[config.mk]
export PLATFORM = ihp-sg13g2
export DESIGN_NAME = idle_ctrl_unit_flat
export DESIGN_NICKNAME = d
export VERILOG_FILES = /design/src/rtl/idle_ctrl_unit_if.sv /design/src/rtl/idle_ctrl_unit.sv /design/src/flat_wrapper.sv
export SDC_FILE = /design/constraint.sdc
export NUM_CORES = 1
export LEC_CHECK = 0
export ABC_AREA = 1
export ABC_CLOCK_PERIOD_IN_PS = 1900
export BUFFER_PORTS_ARGS = -buffer_cell sg13g2_buf_2
export CORE_ASPECT_RATIO = 1.2
export CORE_MARGIN = 20
export CORE_UTILIZATION = 39
export DETAILED_ROUTE_END_ITERATION = 6
export GPL_ROUTABILITY_DRIVEN = 0
export SLEW_MARGIN = 20
export SYNTH_ARGS = -nofsm -noshare
export SYNTH_HDL_FRONTEND = slang
export SYNTH_SLANG_ARGS = --single-unit
export TNS_END_PERCENT = 100
[constraint.sdc]
create_clock -name Clk -period 1.9 [get_ports Clk]
set_input_delay 0.285 -clock Clk [delete_from_list [all_inputs] [get_ports Clk]]
set_output_delay 0.285 -clock Clk [all_outputs]
set_load 0.005 [all_outputs]
[src/rtl/idle_ctrl_unit_if.sv]
// Commit-side IDLE handshake between the commit stage, the idle controller and pipeline control.
// IdleCycleCnt exists only when IDLE_CNT_EN is defined.
interface idle_ctrl_unit_if #(
  parameter int PC_W  = 32,
  parameter int INT_W = 13
);
  logic             CmtIdleValid;
  logic [PC_W-1:0]  CmtIdlePc;
  logic             StoreBufEmpty;
  logic [INT_W-1:0] IntPending;
  logic             IdleFlashAble;
  logic             IDleStopAble;
  logic             WakeValid;
  logic [PC_W-1:0]  WakePc;
  logic             IdleBusy;
`ifdef IDLE_CNT_EN
  logic [31:0]      IdleCycleCnt;
`endif

  modport master (
    output CmtIdleValid,
    output CmtIdlePc,
    output StoreBufEmpty,
    output IntPending,
    input  IdleFlashAble,
    input  IDleStopAble,
    input  WakeValid,
    input  WakePc,
    input  IdleBusy
`ifdef IDLE_CNT_EN
    , input IdleCycleCnt
`endif
  );

  modport slave (
    input  CmtIdleValid,
    input  CmtIdlePc,
    input  StoreBufEmpty,
    input  IntPending,
    output IdleFlashAble,
    output IDleStopAble,
    output WakeValid,
    output WakePc,
    output IdleBusy
`ifdef IDLE_CNT_EN
    , output IdleCycleCnt
`endif
  );
endinterface

[src/rtl/idle_ctrl_unit.sv]
// IDLE instruction controller: flush, drain the store buffer, hold fetch until an interrupt, then wake.
// Optional IDLE_CNT_EN adds a saturating count of stopped cycles on IdleCycleCnt.
//
// state | meaning
// RUN   | normal execution, waiting for an IDLE commit
// FLUSH | one-cycle pipeline flush request
// DRAIN | waiting for the store buffer to empty
// STOP  | fetch and issue held until an interrupt is pending
// WAKE  | one-cycle redirect to the instruction after the IDLE
module idle_ctrl_unit #(
  parameter int PC_W  = 32,
  parameter int INT_W = 13
) (
  input logic         Clk,
  input logic         Rest,
  idle_ctrl_unit_if.slave bus
);

  typedef enum logic [2:0] {
    RUN   = 3'd0,
    FLUSH = 3'd1,
    DRAIN = 3'd2,
    STOP  = 3'd3,
    WAKE  = 3'd4
  } state_t;

  state_t           state;
  logic             wake_sticky;
  logic [INT_W-1:0] int_vec;
  logic             int_any;
  logic [PC_W-1:0]  next_pc;

  assign int_vec = bus.IntPending;
  assign int_any = |int_vec;
  assign next_pc = bus.CmtIdlePc + PC_W'(4);

  always_ff @(posedge Clk) begin
    if (Rest) begin
      state             <= RUN;
      wake_sticky       <= 1'b0;
      bus.IdleFlashAble <= 1'b0;
      bus.IDleStopAble  <= 1'b0;
      bus.WakeValid     <= 1'b0;
      bus.WakePc        <= '0;
      bus.IdleBusy      <= 1'b0;
    end else begin
      case (state)
        RUN: begin
          if (bus.CmtIdleValid) begin
            state             <= FLUSH;
            bus.WakePc        <= next_pc;
            bus.IdleFlashAble <= 1'b1;
            bus.IdleBusy      <= 1'b1;
          end
        end
        FLUSH: begin
          state             <= DRAIN;
          bus.IdleFlashAble <= 1'b0;
          if (int_any) wake_sticky <= 1'b1;
        end
        DRAIN: begin
          if (int_any) wake_sticky <= 1'b1;
          // an interrupt arriving together with the drain still skips STOP
          if (bus.StoreBufEmpty) begin
            if (wake_sticky || int_any) begin
              state         <= WAKE;
              bus.WakeValid <= 1'b1;
            end else begin
              state            <= STOP;
              bus.IDleStopAble <= 1'b1;
            end
          end
        end
        STOP: begin
          if (int_any) begin
            state            <= WAKE;
            bus.IDleStopAble <= 1'b0;
            bus.WakeValid    <= 1'b1;
          end
        end
        WAKE: begin
          state         <= RUN;
          bus.WakeValid <= 1'b0;
          bus.IdleBusy  <= 1'b0;
          wake_sticky   <= 1'b0;
        end
        default: begin
          state             <= RUN;
          wake_sticky       <= 1'b0;
          bus.IdleFlashAble <= 1'b0;
          bus.IDleStopAble  <= 1'b0;
          bus.WakeValid     <= 1'b0;
          bus.IdleBusy      <= 1'b0;
        end
      endcase
    end
  end

`ifdef IDLE_CNT_EN
  always_ff @(posedge Clk) begin
    if (Rest) begin
      bus.IdleCycleCnt <= '0;
    end else if (bus.IDleStopAble && (bus.IdleCycleCnt != 32'hFFFF_FFFF)) begin
      bus.IdleCycleCnt <= bus.IdleCycleCnt + 32'd1;
    end
  end
`endif

endmodule

[src/flat_wrapper.sv]
// flat-port wrapper written by rule: the top's interface ports become plain ports
module idle_ctrl_unit_flat 
#(
  parameter int PC_W  = 32,
  parameter int INT_W = 13
)
  (Clk, Rest, bus_CmtIdleValid, bus_CmtIdlePc, bus_StoreBufEmpty, bus_IntPending, bus_IdleFlashAble, bus_IDleStopAble, bus_WakeValid, bus_WakePc, bus_IdleBusy);
  idle_ctrl_unit_if #(.PC_W(PC_W), .INT_W(INT_W)) bus_i ();
  input logic Clk;
  input logic Rest;
  input wire logic [$bits(bus_i.CmtIdleValid)-1:0] bus_CmtIdleValid;
  input wire logic [$bits(bus_i.CmtIdlePc)-1:0] bus_CmtIdlePc;
  input wire logic [$bits(bus_i.StoreBufEmpty)-1:0] bus_StoreBufEmpty;
  input wire logic [$bits(bus_i.IntPending)-1:0] bus_IntPending;
  output wire logic [$bits(bus_i.IdleFlashAble)-1:0] bus_IdleFlashAble;
  output wire logic [$bits(bus_i.IDleStopAble)-1:0] bus_IDleStopAble;
  output wire logic [$bits(bus_i.WakeValid)-1:0] bus_WakeValid;
  output wire logic [$bits(bus_i.WakePc)-1:0] bus_WakePc;
  output wire logic [$bits(bus_i.IdleBusy)-1:0] bus_IdleBusy;
  assign bus_i.CmtIdleValid = bus_CmtIdleValid;
  assign bus_i.CmtIdlePc = bus_CmtIdlePc;
  assign bus_i.StoreBufEmpty = bus_StoreBufEmpty;
  assign bus_i.IntPending = bus_IntPending;
  assign bus_IdleFlashAble = bus_i.IdleFlashAble;
  assign bus_IDleStopAble = bus_i.IDleStopAble;
  assign bus_WakeValid = bus_i.WakeValid;
  assign bus_WakePc = bus_i.WakePc;
  assign bus_IdleBusy = bus_i.IdleBusy;
  idle_ctrl_unit #(.PC_W(PC_W), .INT_W(INT_W)) u_core (.Clk(Clk), .Rest(Rest), .bus(bus_i));
endmodule
-- After elaboration in Yosys (flattened, before gate mapping)
Index checks and enable logic that the tools add are counted.
W data, S select, Z words.
- logic and storage cells: 56
- input bits: 49
- output and inout bits: 36
- register bits: 40
- reduce and logical (&&, ||, !) cells: 16
- muxes and demuxes: 17
- eq/ne operators: 10
- bitwise logic cells: 5
- add/subtract/negate cells: 1
- operators by type and width (operator ; count):
    $add A32 B3 Y32 const B ; 1
    $reduce_or A13 Y1 ; 1
    $mux W3 ; 4
    $pmux W3 S4 ; 1
    $reduce_or A3 Y1 ; 3
    $reduce_and A2 Y1 ; 4
    $reduce_and A4 Y1 ; 2
    $mux W1 ; 7
    $eq A3 B2 Y1 const B ; 2
    $ne A2 B1 Y1 const B ; 3
    $ne A2 B2 Y1 const B ; 3
    $pmux W1 S2 ; 3
    $pmux W1 S3 ; 2
    $reduce_or A2 Y1 ; 3
    $not A1 Y1 ; 5
    $eq A3 B1 Y1 const B ; 1
    $eq A3 B3 Y1 const B ; 1
    $logic_not A3 Y1 ; 1
    $reduce_and A3 Y1 ; 1
    $logic_or A1 B1 Y1 ; 1

-- Longest topological paths before layout
Gate-level depths: netlist of the first run.
- word-level depth: 5
- depth in mapped cells: 11
- gate-level depth less buffers: 11

-- Worst setup path before layout of the first run
OpenSTA, ideal clock, no wires.
- kind: input to register
- start: in bus_CmtIdlePc[3]
- end: reg u_core.bus.WakePc[31] (netlist name)
- stages: 11
- data required time: 1.782 ns
- arrival time: 1.592 ns
- buffers on the path: 0
- slack: 0.190 ns
- setup time: 0.118 ns
- cells stage by stage: nand2_2 -> nor3_2 -> nand4_1 -> nor3_2 -> nand4_1 -> nor3_2 -> nand2_2 -> nor2b_2 -> nand3_1 -> nor2b_1 -> nor2b_2
- word-level cells in the longest chain between the ends: 1
- RTL lines (what ; line ; text):
    from (decl) ; flat_wrapper.sv:12 ; input wire logic [$bits(bus_i.CmtIdlePc)-1:0] bus_CmtIdlePc;
    $add A32 B3 Y32 ; idle_ctrl_unit.sv:35 ; assign next_pc = bus.CmtIdlePc + PC_W'(4);
Every way passes these cells.
A chain may end at the register's enable or synchronous reset.

-- Worst setup path in the final report of the first run
- start: in bus_CmtIdlePc[2]
- end: reg u_core.bus.WakePc[31] (netlist name)
- word-level cells in the longest chain between the ends: 1
- RTL lines (what ; line):
    $add A32 B3 Y32 ; idle_ctrl_unit.sv:35
Every way passes these cells.

==> impl_results.md, run 1 <==
- Status: complete, no violations
- Starting Density: 0.406
- Nets: 448
- Final ANT Viol Nets: 0
- Worst R2R Path Depth: 10
- Cell area after layout: around 0.005 mm^2
- Final min period: approximately 1.7 ns
- Fraction of layout cells with a size suffix above 1: 0.254
- Main area contributors after synthesis: dfrbpq_1 50%, a21oi_1 9.3%, o21ai_1 8.6%
- Area of the multi-input gates: roughly 0.0017 mm^2
- DRC viols: 0
- Critical Path AT: 1.78 ns
- Initial antenna violation count: 0
- Pins over their fanout limit: 0
- Clock skew: 0.00375 ns
- Unrepaired setup endpoints after global routing: no
- Total congestion overflow: 0
- PostCTS Resize Cnt: 0
- Worst Hold Endpoint: u_core.bus.WakePc[25]$_SDFFE_PP0P_
- Clock Path Buffers: 2
- Peak VDD IR: about 3.8 mV
- Area Overhead vs Synth: 31.5%
- Final Hold Vio Count: 0
- Hold Path Stages: 2
- CTS Buf Count: 9
- Pin count of the biggest net entering global routing: 9
- Routed wl Metal4: between 100 and 150 um
- Cell variety after synth: 25
- Max-slew violations: 0
- CP Buf/Inv Count: 1
- Period utilization: 0.880
- Post-Syn Area per Cell: 15.1 um^2
- Setup Viol. Count Final: 0
- Crit start category: primary input
- Root Driver: buf_4
- MaxCap Viol Count: 0
- # fillers: 588
- Cell chain of the critical path: buf_2 -> nand2_2 -> nor3_2 -> nand4_1 -> nor3_2 -> nand4_1 -> nor3_2 -> nand2_2 -> nor2b_2 -> nand3_1 -> nor2b_1 -> nor2b_2
- Delay-heaviest family, CP: simple AND/OR/NAND/NOR gates
- CTS Sinks: 40
- Num ports: 85
- Cell Rows: 28
- P_leak: ~300 nW
- Register Area: 0.00196 mm^2
- Total power draw: 2.05 mW
- Vias in the first global route: 2082
- Gr usage total: 0.0628
- CTS tree: built
- Post-synth top area share: 0.503
- Post-CTS Hold Buffers: 0
- Ys Warns: 1
- Mapped Cells: 258
- Tapcells: 0
- Worst rel slew slack: 0.912
- Commonest non-fill, non-tap cell in the layout: buf_2
- Antenna cells: 0
- Metal2 wire length: slightly above 5000 um
- Reg2Reg Launch Point: u_core.state[2]$_SDFFE_PP0P_
- Reg clk slew, reported paths: 0.04 ns
- Min-delay src: Rest
- Via density: 4.91
- CP required: 2.01 ns
- HP Class: primary input to flop
- Core ar.: a little under 0.01 mm^2
- Setup bufs post-CTS: 0
- Routed wire length: 8620 um
- Die height: roughly 150 um
- H-tree depth: 3
- Seq/Total Area, Yosys: 0.503
- Area leader, netlist: dfrbpq_1
- Die ar.: 0.0196 mm^2
- Reg2reg end: u_core.bus.WakePc[29]$_SDFFE_PP0P_
- Non-Filler Instances: 397
- Worst-skew pair later-pin latency: 0.23 ns
- Crit. End Element: flop
- Worst-Margin Slew: 0.221 ns
- Vias post-DR: between 1.5k and 2k
- Pwr dens: 401 mW/mm^2
- Synth Register Bits: 40
- Port Buffer Count: 84
- Placed Cells: 388
- CP max stage cell: nand4_1
- Metal3 WL post-DR: 3490 um
- Width of the die: approximately 130 um
- Worst-path fanout max: 5
- R2R Setup Slk: 0.41 ns
- Hpwl dp: 7220 um
- Pre-Repair DR Iteration Count: 4
- First-pass GRT wire length: about 13000 um
- CP max stage delay: ~0.23 ns
- Setup CP Type: primary input to flop
- DP Area: 0.00500 mm^2
- Initial DRC Count: roughly 110
- Average routed wire per standard cell: about 22 um
- Mapped Area: roughly 0.0039 mm^2
- Most frequent cells in the layout: 84 x buf_2, 40 x a21oi_1, 40 x dfrbpq_1, 40 x tiehi, 37 x o21ai_1
- CP dominant cell by count: nor3_2
- Fmax: between 500 and 600 MHz
power by group:
part	switching (mW)	total, mW	internal, mW
clock network	0.184	0.358	0.173
registers	0.0434	1.34	1.30
logic	0.192	0.354	0.162
layer usage:
layer   part of all wire  global-route usage  vias up
Metal1                 -                   -     1124
Metal2              0.58               0.174      806
Metal3              0.40              0.0891       19
Metal4             0.012                   0        0
Metal5                 0                   0        -
per-stage QoR:
stage | util | hold slack, ns | TNS [ns] | setup WS, ns
finish | 0.534 | 0.190 | 0 | 0.228
global route | 0.534 | 0.171 | 0 | 0.0757
CTS | 0.534 | 0.176 | 0 | 0.236
detailed placement | 0.520 | 0.278 | -0.00217 | -0.00217
global placement | 0.520 | 0.272 | 0 | 0.0777
floorplan | - | 0.269 | 0 | 0.190
logic make-up (layout without fill, tap and decap cells):
logic type | after synthesis | after routing | synth area share
other cells | 1 | 40 | 0.00186
buf+inv | 43 | 143 | 0.0651
simple gates | 77 | 77 | 0.177
compound gates | 78 | 78 | 0.183
flops | 40 | 40 | 0.503
xor+xnor | 19 | 19 | 0.0707
area by class of cell:
type,count,share of cell area
inverters,33,0.0354
repair buffers,101,0.173
multi-input cells,174,0.327
flip-flops and latches,40,0.382
clock buffers,9,0.0255
tie cells,40,0.0566
cells in the mapped netlist, drive strengths merged:
cell     n
xnor2   16
nor2b    8
a221oi   1
nor4     1
nand2   25
xor2     3
nand3    4
a21oi   40
and3     1
nor3     8
dfrbpq  40
or3      1
nand4    5
inv     33
o21ai   37
nand2b   5
and2     1
tiehi    1
nor2    16
or4      2
buf     10
flip-flops by register name (all words and copies together), names as in the netlist:
name / count
u_core.bus.IDleStopAble: 1
u_core.bus.IdleBusy: 1
u_core.bus.IdleFlashAble: 1
u_core.bus.WakePc: 32
u_core.bus.WakeValid: 1
u_core.state: 3
u_core.wake_sticky: 1
worst reg2reg max path, stage by stage, from the launching register on:
cell and delay, ns:
dfrbpq_1 0.18, inv_1 0.07, nand2_1 0.10, nor2_1 0.14, inv_1 0.07, nor2_1 0.14
buf_1 0.17, buf_1 0.16, buf_1 0.18, o21ai_1 0.08, a21oi_1 0.08
how the worst max path moves through the flow:
stage,to,startpoint,cells after the start
finish,u_core.bus.WakePc[31]$_SDFFE_PP0P_,bus_CmtIdlePc[2],12
floorplan,u_core.bus.WakePc[31]$_SDFFE_PP0P_,bus_CmtIdlePc[3],11
global placement,u_core.bus.WakePc[31]$_SDFFE_PP0P_,bus_CmtIdlePc[2],12
CTS,u_core.bus.WakePc[31]$_SDFFE_PP0P_,bus_CmtIdlePc[2],12
global route,u_core.bus.WakePc[31]$_SDFFE_PP0P_,bus_CmtIdlePc[2],12
detailed placement,u_core.bus.WakePc[31]$_SDFFE_PP0P_,bus_CmtIdlePc[2],12
No activity file was read; power rests on OpenSTA's default activity.
==> run 2, diff against run 1 <==
Settings changed: ABC_AREA 1 to 0, CORE_UTILIZATION 39 to 34, CTS_CLUSTER_SIZE set to 6.
==> run 2 against run 1 <==
- global-route usage shrank 0.57 points
- sequential share of layout area shrank 1.6 points
- combinational power shrank 13%
- highest routed layer unchanged
- maximum frequency grew 20%
- sequential power shrank 4%
- non-clock buffer count grew 7
- via count grew 11%
- sequential cell count is the same
- final cell count grew 1.3%
- die area grew 16%
==> impl_results.md, run 2 <==
- Status: complete, no violations
- Crit start category: primary input
- Largest regs: u_core.bus.WakePc (32), u_core.state (3)
- Final ANT Viol Nets: 0 (unchanged)
- Reg power frac: 0.657 (+0.003)
- Initial antenna violation count: 0 (unchanged)
- Hold Path Stages: 3 (+1)
- Tapcells: 0 (unchanged)
- PostCTS Resize Cnt: 0 (unchanged)
- Post-synthesis compound-gate area fraction: 0.149 (-0.0342)
- Commonest non-fill, non-tap cell in the layout: buf_2
- Worst Hold Endpoint: u_core.bus.WakePc[1]$_SDFFE_PP0P_
- Internal Pwr Total: 1.57 mW (-3.7%)
- Setup ws final: 0.508 ns (+0.280 ns)
- Worst R2R Path Depth: 5 (-5)
- Nets: 453 (+1.1%)
- Unrepaired setup endpoints after global routing: no
- Gr usage total: 0.0571 (-0.00569)
- Synth Flop Type: dfrbpq_1
- Post-synthesis mux area share: 0 (unchanged)
- Reg2Reg Launch Point: u_core.state[1]$_SDFFE_PP0P_
- Pre-Repair DR Iteration Count: 4 (unchanged)
- Initial DRC Count: 91 (-14%)
- Antenna cells: 0 (unchanged)
- Hpwl dp: 7850 um (+8.7%)
- R2R Setup Slk: 0.67 ns (+0.26 ns)
- Crit. End Element: flop
- Starting Density: 0.352 (-0.0537)
- Vias in the first global route: 2264 (+8.7%)
- Seq/Total Area, Yosys: 0.471 (-0.0318)
- Pin count of the biggest net entering global routing: 9 (unchanged)
- Max reg flops: 32 (unchanged)
- HP Class: primary input to flop
- Reg clk slew, reported paths: 0.04 ns (about the same)
- Largest family of logic cells by synthesized area: simple AND/OR/NAND/NOR gates
- Post-Route Setup TNS: 0 ns (unchanged)
- Worst rel slew slack: 0.842 (-0.0697)
- Area Overhead vs Synth: 28.5%
- Total congestion overflow: 0 (unchanged)
- Root Driver: buf_4
- Largest Register: u_core.bus.WakePc
- Routed wire length: 9460 um (+9.8%)
- Sw Share: 0.199 (-0.00546)
- Main area contributors after synthesis: dfrbpq_1 47%, xnor2_1 8.4%, a21oi_1 7.4%
- Pre-CTS setup slack: 0.293 ns (+0.295 ns)
- Post-CTS Hold Buffers: 0 (unchanged)
- XOR/XNOR Fraction of Synth Area: 0.101 (+0.0304)
- Post-Syn Area per Cell: 15.8 um^2 (+4.3%)
- Worst-skew pair later-pin latency: 0.23 ns (about the same)
- Delay-heaviest family, CP: simple AND/OR/NAND/NOR gates
- Port Buffer Count: 84 (unchanged)
- Peak VDD IR: 2.46 mV (-35%)
- Fraction of layout cells with a size suffix above 1: 0.239 (-0.0156)
- Clock skew: 0.00451 ns (+0.000758 ns)
- CTS tree: built
- Area leader, netlist: dfrbpq_1
- Pins over their fanout limit: 0 (unchanged)
- Max-slew violations: 0 (unchanged)
- Period utilization: 0.733 (-0.147)
- CP Buf/Inv Count: 2 (+1)
- Cell variety after synth: 27 (+8.0%)
- Worst-Margin Slew: 0.396 ns (+0.175 ns)
- MaxCap Viol Count: 0 (unchanged)
- Cell chain of the critical path: buf_2 -> and4_1 -> nand3_1 -> buf_1 -> nor4_1 -> xnor2_1 -> a21oi_1
- Count leader, synth: dfrbpq_1
- Sw power: 0.390 mW (-6.9%)
- P_leak: 421 nW (+41%)
- Average routed wire per standard cell: 23.5 um (+8.5%)
- First-pass GRT wire length: 14300 um (+8.7%)
- Setup Viol. Count Final: 0 (unchanged)
- Reg2reg end: u_core.bus.WakePc[10]$_SDFFE_PP0P_
- H-tree depth: 3 (unchanged)
- Setup bufs post-CTS: 0 (unchanged)
- Core ar.: 0.0118 mm^2 (+23%)
- Pwr dens: 367 mW/mm^2 (-8.3%)
- Worst-path fanout max: 7 (+2)
- Ys Warns: 1 (unchanged)
- Clock Path Buffers: 2 (unchanged)
- Min-delay src: bus_CmtIdlePc[1]
- Setup CP Type: primary input to flop
- Post-synth top area share: 0.471 (-0.0318)
- Commonest cells post-synth: 40 x dfrbpq_1, 34 x a21oi_1, 29 x o21ai_1
- # fillers: 756 (+29%)
- Critical Path AT: 1.50 ns (-0.28 ns)
- Clock share of power: 0.186 (+0.012)
- Synth Register Bits: 40 (unchanged)
- Cell Rows: 31 (+11%)
- CP max stage cell: nand3_1
- CTS Buf Count: 9 (unchanged)
- Final Hold Vio Count: 0 (unchanged)
- Fmax: 718 MHz (+20%)
- Vias post-DR: 2166 (+11%)
- Mapped Cells: 264 (+2.3%)
- Most frequent cells in the layout: 84 x buf_2, 40 x dfrbpq_1, 40 x tiehi
- CTS Sinks: 40 (unchanged)
- Via density: 5.39 (+9.8%)
- CP required: 2.01 ns (about the same)
- CP max stage delay: 0.29 ns (+0.06 ns)
- Num ports: 85 (unchanged)
- Width of the die: 141 um (+7.4%)
- Mapped Area: 0.00416 mm^2 (+6.7%)
- Final min period: 1.39 ns (-0.280 ns)
- Gate power share: 0.156 (-0.016)
- Die height: 161 um (+7.8%)
- Die ar.: 0.0227 mm^2 (+16%)
- Area share of and/or/nand/nor cells after synthesis: 0.220 (+0.0429)
- DRC viols: 0 (unchanged)
-- run 2: logic make-up (layout without fill, tap and decap cells) --
logic type / after synthesis / in the layout
AOI/OAI and AO/OA: 67 / 67
DFF: 40 / 40
other: 1 / 40
xor gates and xnor gates: 29 / 29
and+or+nand+nor: 98 / 98
buffers and inverters: 29 / 128
-- run 2: routing by layer --
layer,track usage,vias up,wire (um)
Metal1,-,1197,-
Metal2,0.141,936,5110
Metal3,0.0924,33,4250
Metal4,0,0,101
Metal5,0,-,0
-- run 2: worst max-delay path by stage --
| stage | from | end | slack [ns] | depth (start not counted) |
|---|---|---|---|---|
| after detailed placement | bus_CmtIdlePc[3] | u_core.bus.WakePc[31]$_SDFFE_PP0P_ | 0.29 | 7 |
| after CTS | bus_CmtIdlePc[3] | u_core.bus.WakePc[31]$_SDFFE_PP0P_ | 0.54 | 7 |
| after global routing | bus_CmtIdlePc[3] | u_core.bus.WakePc[25]$_SDFFE_PP0P_ | 0.41 | 7 |
| final | bus_CmtIdlePc[3] | u_core.bus.WakePc[26]$_SDFFE_PP0P_ | 0.51 | 7 |
| after floorplan | bus_CmtIdlePc[14] | u_core.bus.WakePc[22]$_SDFFE_PP0P_ | 0.72 | 7 |
| after global placement | bus_CmtIdlePc[4] | u_core.bus.WakePc[26]$_SDFFE_PP0P_ | 0.32 | 7 |
-- run 2: power groups by stage --
stage,registers [mW],clock network [mW],logic (mW)
2_1_floorplan,1.30,0,0.149
3_3_place_gp,1.30,0,0.309
3_5_place_dp,1.31,0,0.311
4_1_cts,1.29,0.383,0.313
5_1_grt,1.30,0.418,0.347
6_report,1.29,0.366,0.307
-- run 2: final cells by class --
class	count	area (um^2)	share of cell area
timing repair buffer	108	953	0.178
tie	40	290	0.0543
multi-input combinational	194	1950	0.365
sequential	40	1960	0.366
clock buffer	9	131	0.0244
inverter	11	59.9	0.0112
-- run 2: tightest hold or removal path, cell delays in order --
cell,delay (ns)
buf_2,0.06
nand2_1,0.03
a21oi_1,0.05
-- run 2: per-stage QoR --
stage               area, um^2  utilization  power [mW]  std cells  hold slack [ns]
CTS                       5350        0.453        1.99        402            0.227
detailed placement        5220        0.442        1.62        393            0.293
floorplan                 4450            -        1.45        303            0.272
global placement          5220        0.442        1.61        393            0.278
global route              5350        0.453        2.06        402            0.215
finish                    5350        0.453        1.96        402            0.234
==> run 3, diff against run 2 <==
Settings changed: ABC_AREA 0 to 1, ABC_CLOCK_PERIOD_IN_PS 1900 to 1230.
Clock period 1.9 ns to 1.23 ns, I/O delays scaled along.
==> run 3 against run 2 <==
- the flow now finishes with violations (negative setup slack)
- sequential share of layout area is 0.99 points lower
- utilization is 4.5 points higher
- critical path depth is 6 higher
- non-clock buffer count is 30 higher
- via count is 2.6% lower
- total power is 64% higher
- critical endpoint is now u_core.bus.WakePc[31]$_SDFFE_PP0P_
- routed wire length is 6.4% lower
- highest routed layer unchanged
- critical path type unchanged
- first-iteration DRC count is 18% lower
==> impl_results.md, run 3 (synthesis results as in run 1) <==
- Crit path launch: bus_CmtIdlePc[4]
- Setup ws final: -0.0937 ns (-0.602 ns)
- Die ar.: 0.0217 mm^2 (-4.7%)
- Tapcells: 0 (unchanged)
- Gr usage total: 0.0582 (+0.00109)
- Gate power share: 0.183 (+0.027)
- Average routed wire per standard cell: 20.4 um (-13%)
- Clock skew: 0.00479 ns (+0.000283 ns)
- DRC viols: 0 (unchanged)
- Crit. End Element: flop
- Commonest non-fill, non-tap cell in the layout: buf_2
- Final ANT Viol Nets: 0 (unchanged)
- Cell area after layout: 0.00550 mm^2 (+2.8%)
- Final Hold Vio Count: 0 (unchanged)
- Fmax: 755 MHz
- CTS Buf Count: 9 (unchanged)
- Final min period: roughly 1.3 ns
- DP Area: 0.00524 mm^2 (+0.45%)
- Reg power frac: 0.642 (-0.015)
- Core ar.: 0.0110 mm^2 (-6.5%)
- Cell chain of the critical path: buf_2 -> inv_2 -> nor3_2 -> nand4_1 -> nor3_2 -> nand4_1 -> nor3_2 -> buf_1 -> nand2_2 -> nor2b_2 -> nand3_1 -> nor2b_2 -> nor2b_2
- Worst-Margin Slew: 0.188 ns (-0.208 ns)
- Area of the multi-input gates: 0.00169 mm^2 (-13%)
- Crit start category: primary input
- CP required: 1.34 ns (-0.67 ns)
- Num ports: 85 (unchanged)
- Setup Viol. Count Final: 7 (+7)
- Unrepaired setup endpoints after global routing: yes
- Non-Filler Instances: 434 (+8.0%)
- Clock Path Buffers: 2 (unchanged)
- Vias in the first global route: 2262 (-0.088%)
- Vias post-DR: 2110 (-2.6%)
- Nets: 485 (+7.1%)
- Max-slew violations: 0 (unchanged)
- Largest Register: u_core.bus.WakePc
- Min-delay src: bus_CmtIdlePc[2]
- HP Class: primary input to flop
- Pins over their fanout limit: 0 (unchanged)
- Pre-Repair DR Iteration Count: 4 (unchanged)
- P_leak: 371 nW (-12%)
- First-pass GRT wire length: 13800 um (-3.8%)
- Cell Rows: 30 (-3.2%)
- Pin count of the biggest net entering global routing: 9 (unchanged)
- Routed wire length: 8860 um (-6.4%)
- Fin util: 0.497 (+0.0447)
- Register Area: 0.00196 mm^2 (unchanged)
- Worst R2R Path Depth: 9 (+4)
- CP max stage cell: nand4_1
- MaxCap Viol Count: 0 (unchanged)
- Period utilization: 1.08
- Starting Density: 0.353 (+0.000493)
- Failing checks: negative setup slack
- Worst-skew pair later-pin latency: 0.23 ns (about the same)
- H-tree depth: 3 (unchanged)
- Sw power: 0.666 mW (+70%)
- Die height: 157 um (-2.4%)
- Critical Path AT: 1.44 ns (-0.06 ns)
- Pwr dens: 588 mW/mm^2 (+60%)
- Post-CTS Hold Buffers: 0 (unchanged)
- Peak VDD IR: 5.77 mV (+130%)
- Hpwl dp: 7350 um (-6.3%)
- Max reg flops: 32 (unchanged)
- Largest regs: u_core.bus.WakePc (32), u_core.state (3)
- Worst path depth: 13 (+6)
- Most frequent cells in the layout: 91 x buf_2, 43 x buf_1, 40 x a21oi_1, 40 x dfrbpq_1, 40 x tiehi
- Antenna cells: 0 (unchanged)
- CP Buf/Inv Count: 3 (+1)
- Post-Route Setup TNS: -0.337 ns (-0.337 ns)
- Total congestion overflow: 0 (unchanged)
- CTS Sinks: 40 (unchanged)
- R2R Setup Slk: 0.12 ns (-0.55 ns)
- Width of the die: 138 um (-2.3%)
- Worst-path fanout max: 3 (-4)
- Setup CP Type: primary input to flop
- Via density: 4.86 (-9.8%)
- Hold Path Stages: 2 (-1)
- Delay-heaviest family, CP: simple AND/OR/NAND/NOR gates
- # fillers: 689 (-8.9%)
- Placed Cells: 420 (+6.9%)
- Area Overhead vs Synth: 40.9%
- Root Driver: buf_4
- Reg clk slew, reported paths: 0.04 ns (about the same)
- CP max stage delay: 0.17 ns (-0.12 ns)
- Initial antenna violation count: 0 (unchanged)
- Internal Pwr Total: 2.57 mW (+63%)
- Initial DRC Count: 75 (-18%)
- Port Buffer Count: 84 (unchanged)
- Reg2Reg Launch Point: u_core.state[1]$_SDFFE_PP0P_
- Fraction of layout cells with a size suffix above 1: 0.274 (+0.0354)
- Clock share of power: 0.175 (-0.011)
- Pre-CTS setup slack: -0.353 ns (-0.646 ns)
- Status: finished, violations left
- Worst rel slew slack: 0.925 (+0.0828)
- CTS tree: built
- Sw Share: 0.206 (+0.00730)
[run 3: worst paths after layout]
path / endpoint
setup / recovery: u_core.bus.WakePc[31]$_SDFFE_PP0P_
hold / removal: u_core.bus.WakePc[2]$_SDFFE_PP0P_
setup reg to reg: u_core.bus.WakePc[7]$_SDFFE_PP0P_
hold reg to reg: u_core.bus.IDleStopAble$_SDFFE_PP0P_
[run 3: metal layers]
metal	track usage	vias up	wire length, um
Metal1	-	1201	-
Metal2	0.153	897	5100
Metal3	0.0890	12	3730
Metal4	0	0	36
Metal5	0	-	0
[run 3: per-stage QoR]
stage | power [mW] | hold slack [ns]
after floorplan | 2.36 | 0.257
after global placement | 2.66 | 0.275
after detailed placement | 2.67 | 0.279
after CTS | 3.26 | 0.0851
after global routing | 3.41 | 0.0707
final | 3.23 | 0.0972
[run 3: area by class of cell]
cell class              instances  share of cell area
inverters                      33              0.0340
clock buffers                   9              0.0238
repair buffers                138               0.225
tie cells                      40              0.0528
multi-input cells             174               0.308
flip-flops and latches         40               0.357
[run 3: power by group through the flow]
stage	registers, mW	clock network, mW	logic, mW
global placement	2.09	0	0.565
floorplan	2.09	0	0.276
global route	2.09	0.648	0.671
finish	2.07	0.566	0.591
CTS	2.07	0.601	0.588
detailed placement	2.09	0	0.575
[run 3: what timing repair did]
action / 4_1_cts / 5_1_grt
resized for setup: 9 / 8
pin swaps: 2 / 3
setup endpoints to repair: 13 / 33
setup buffers: 5 / 4
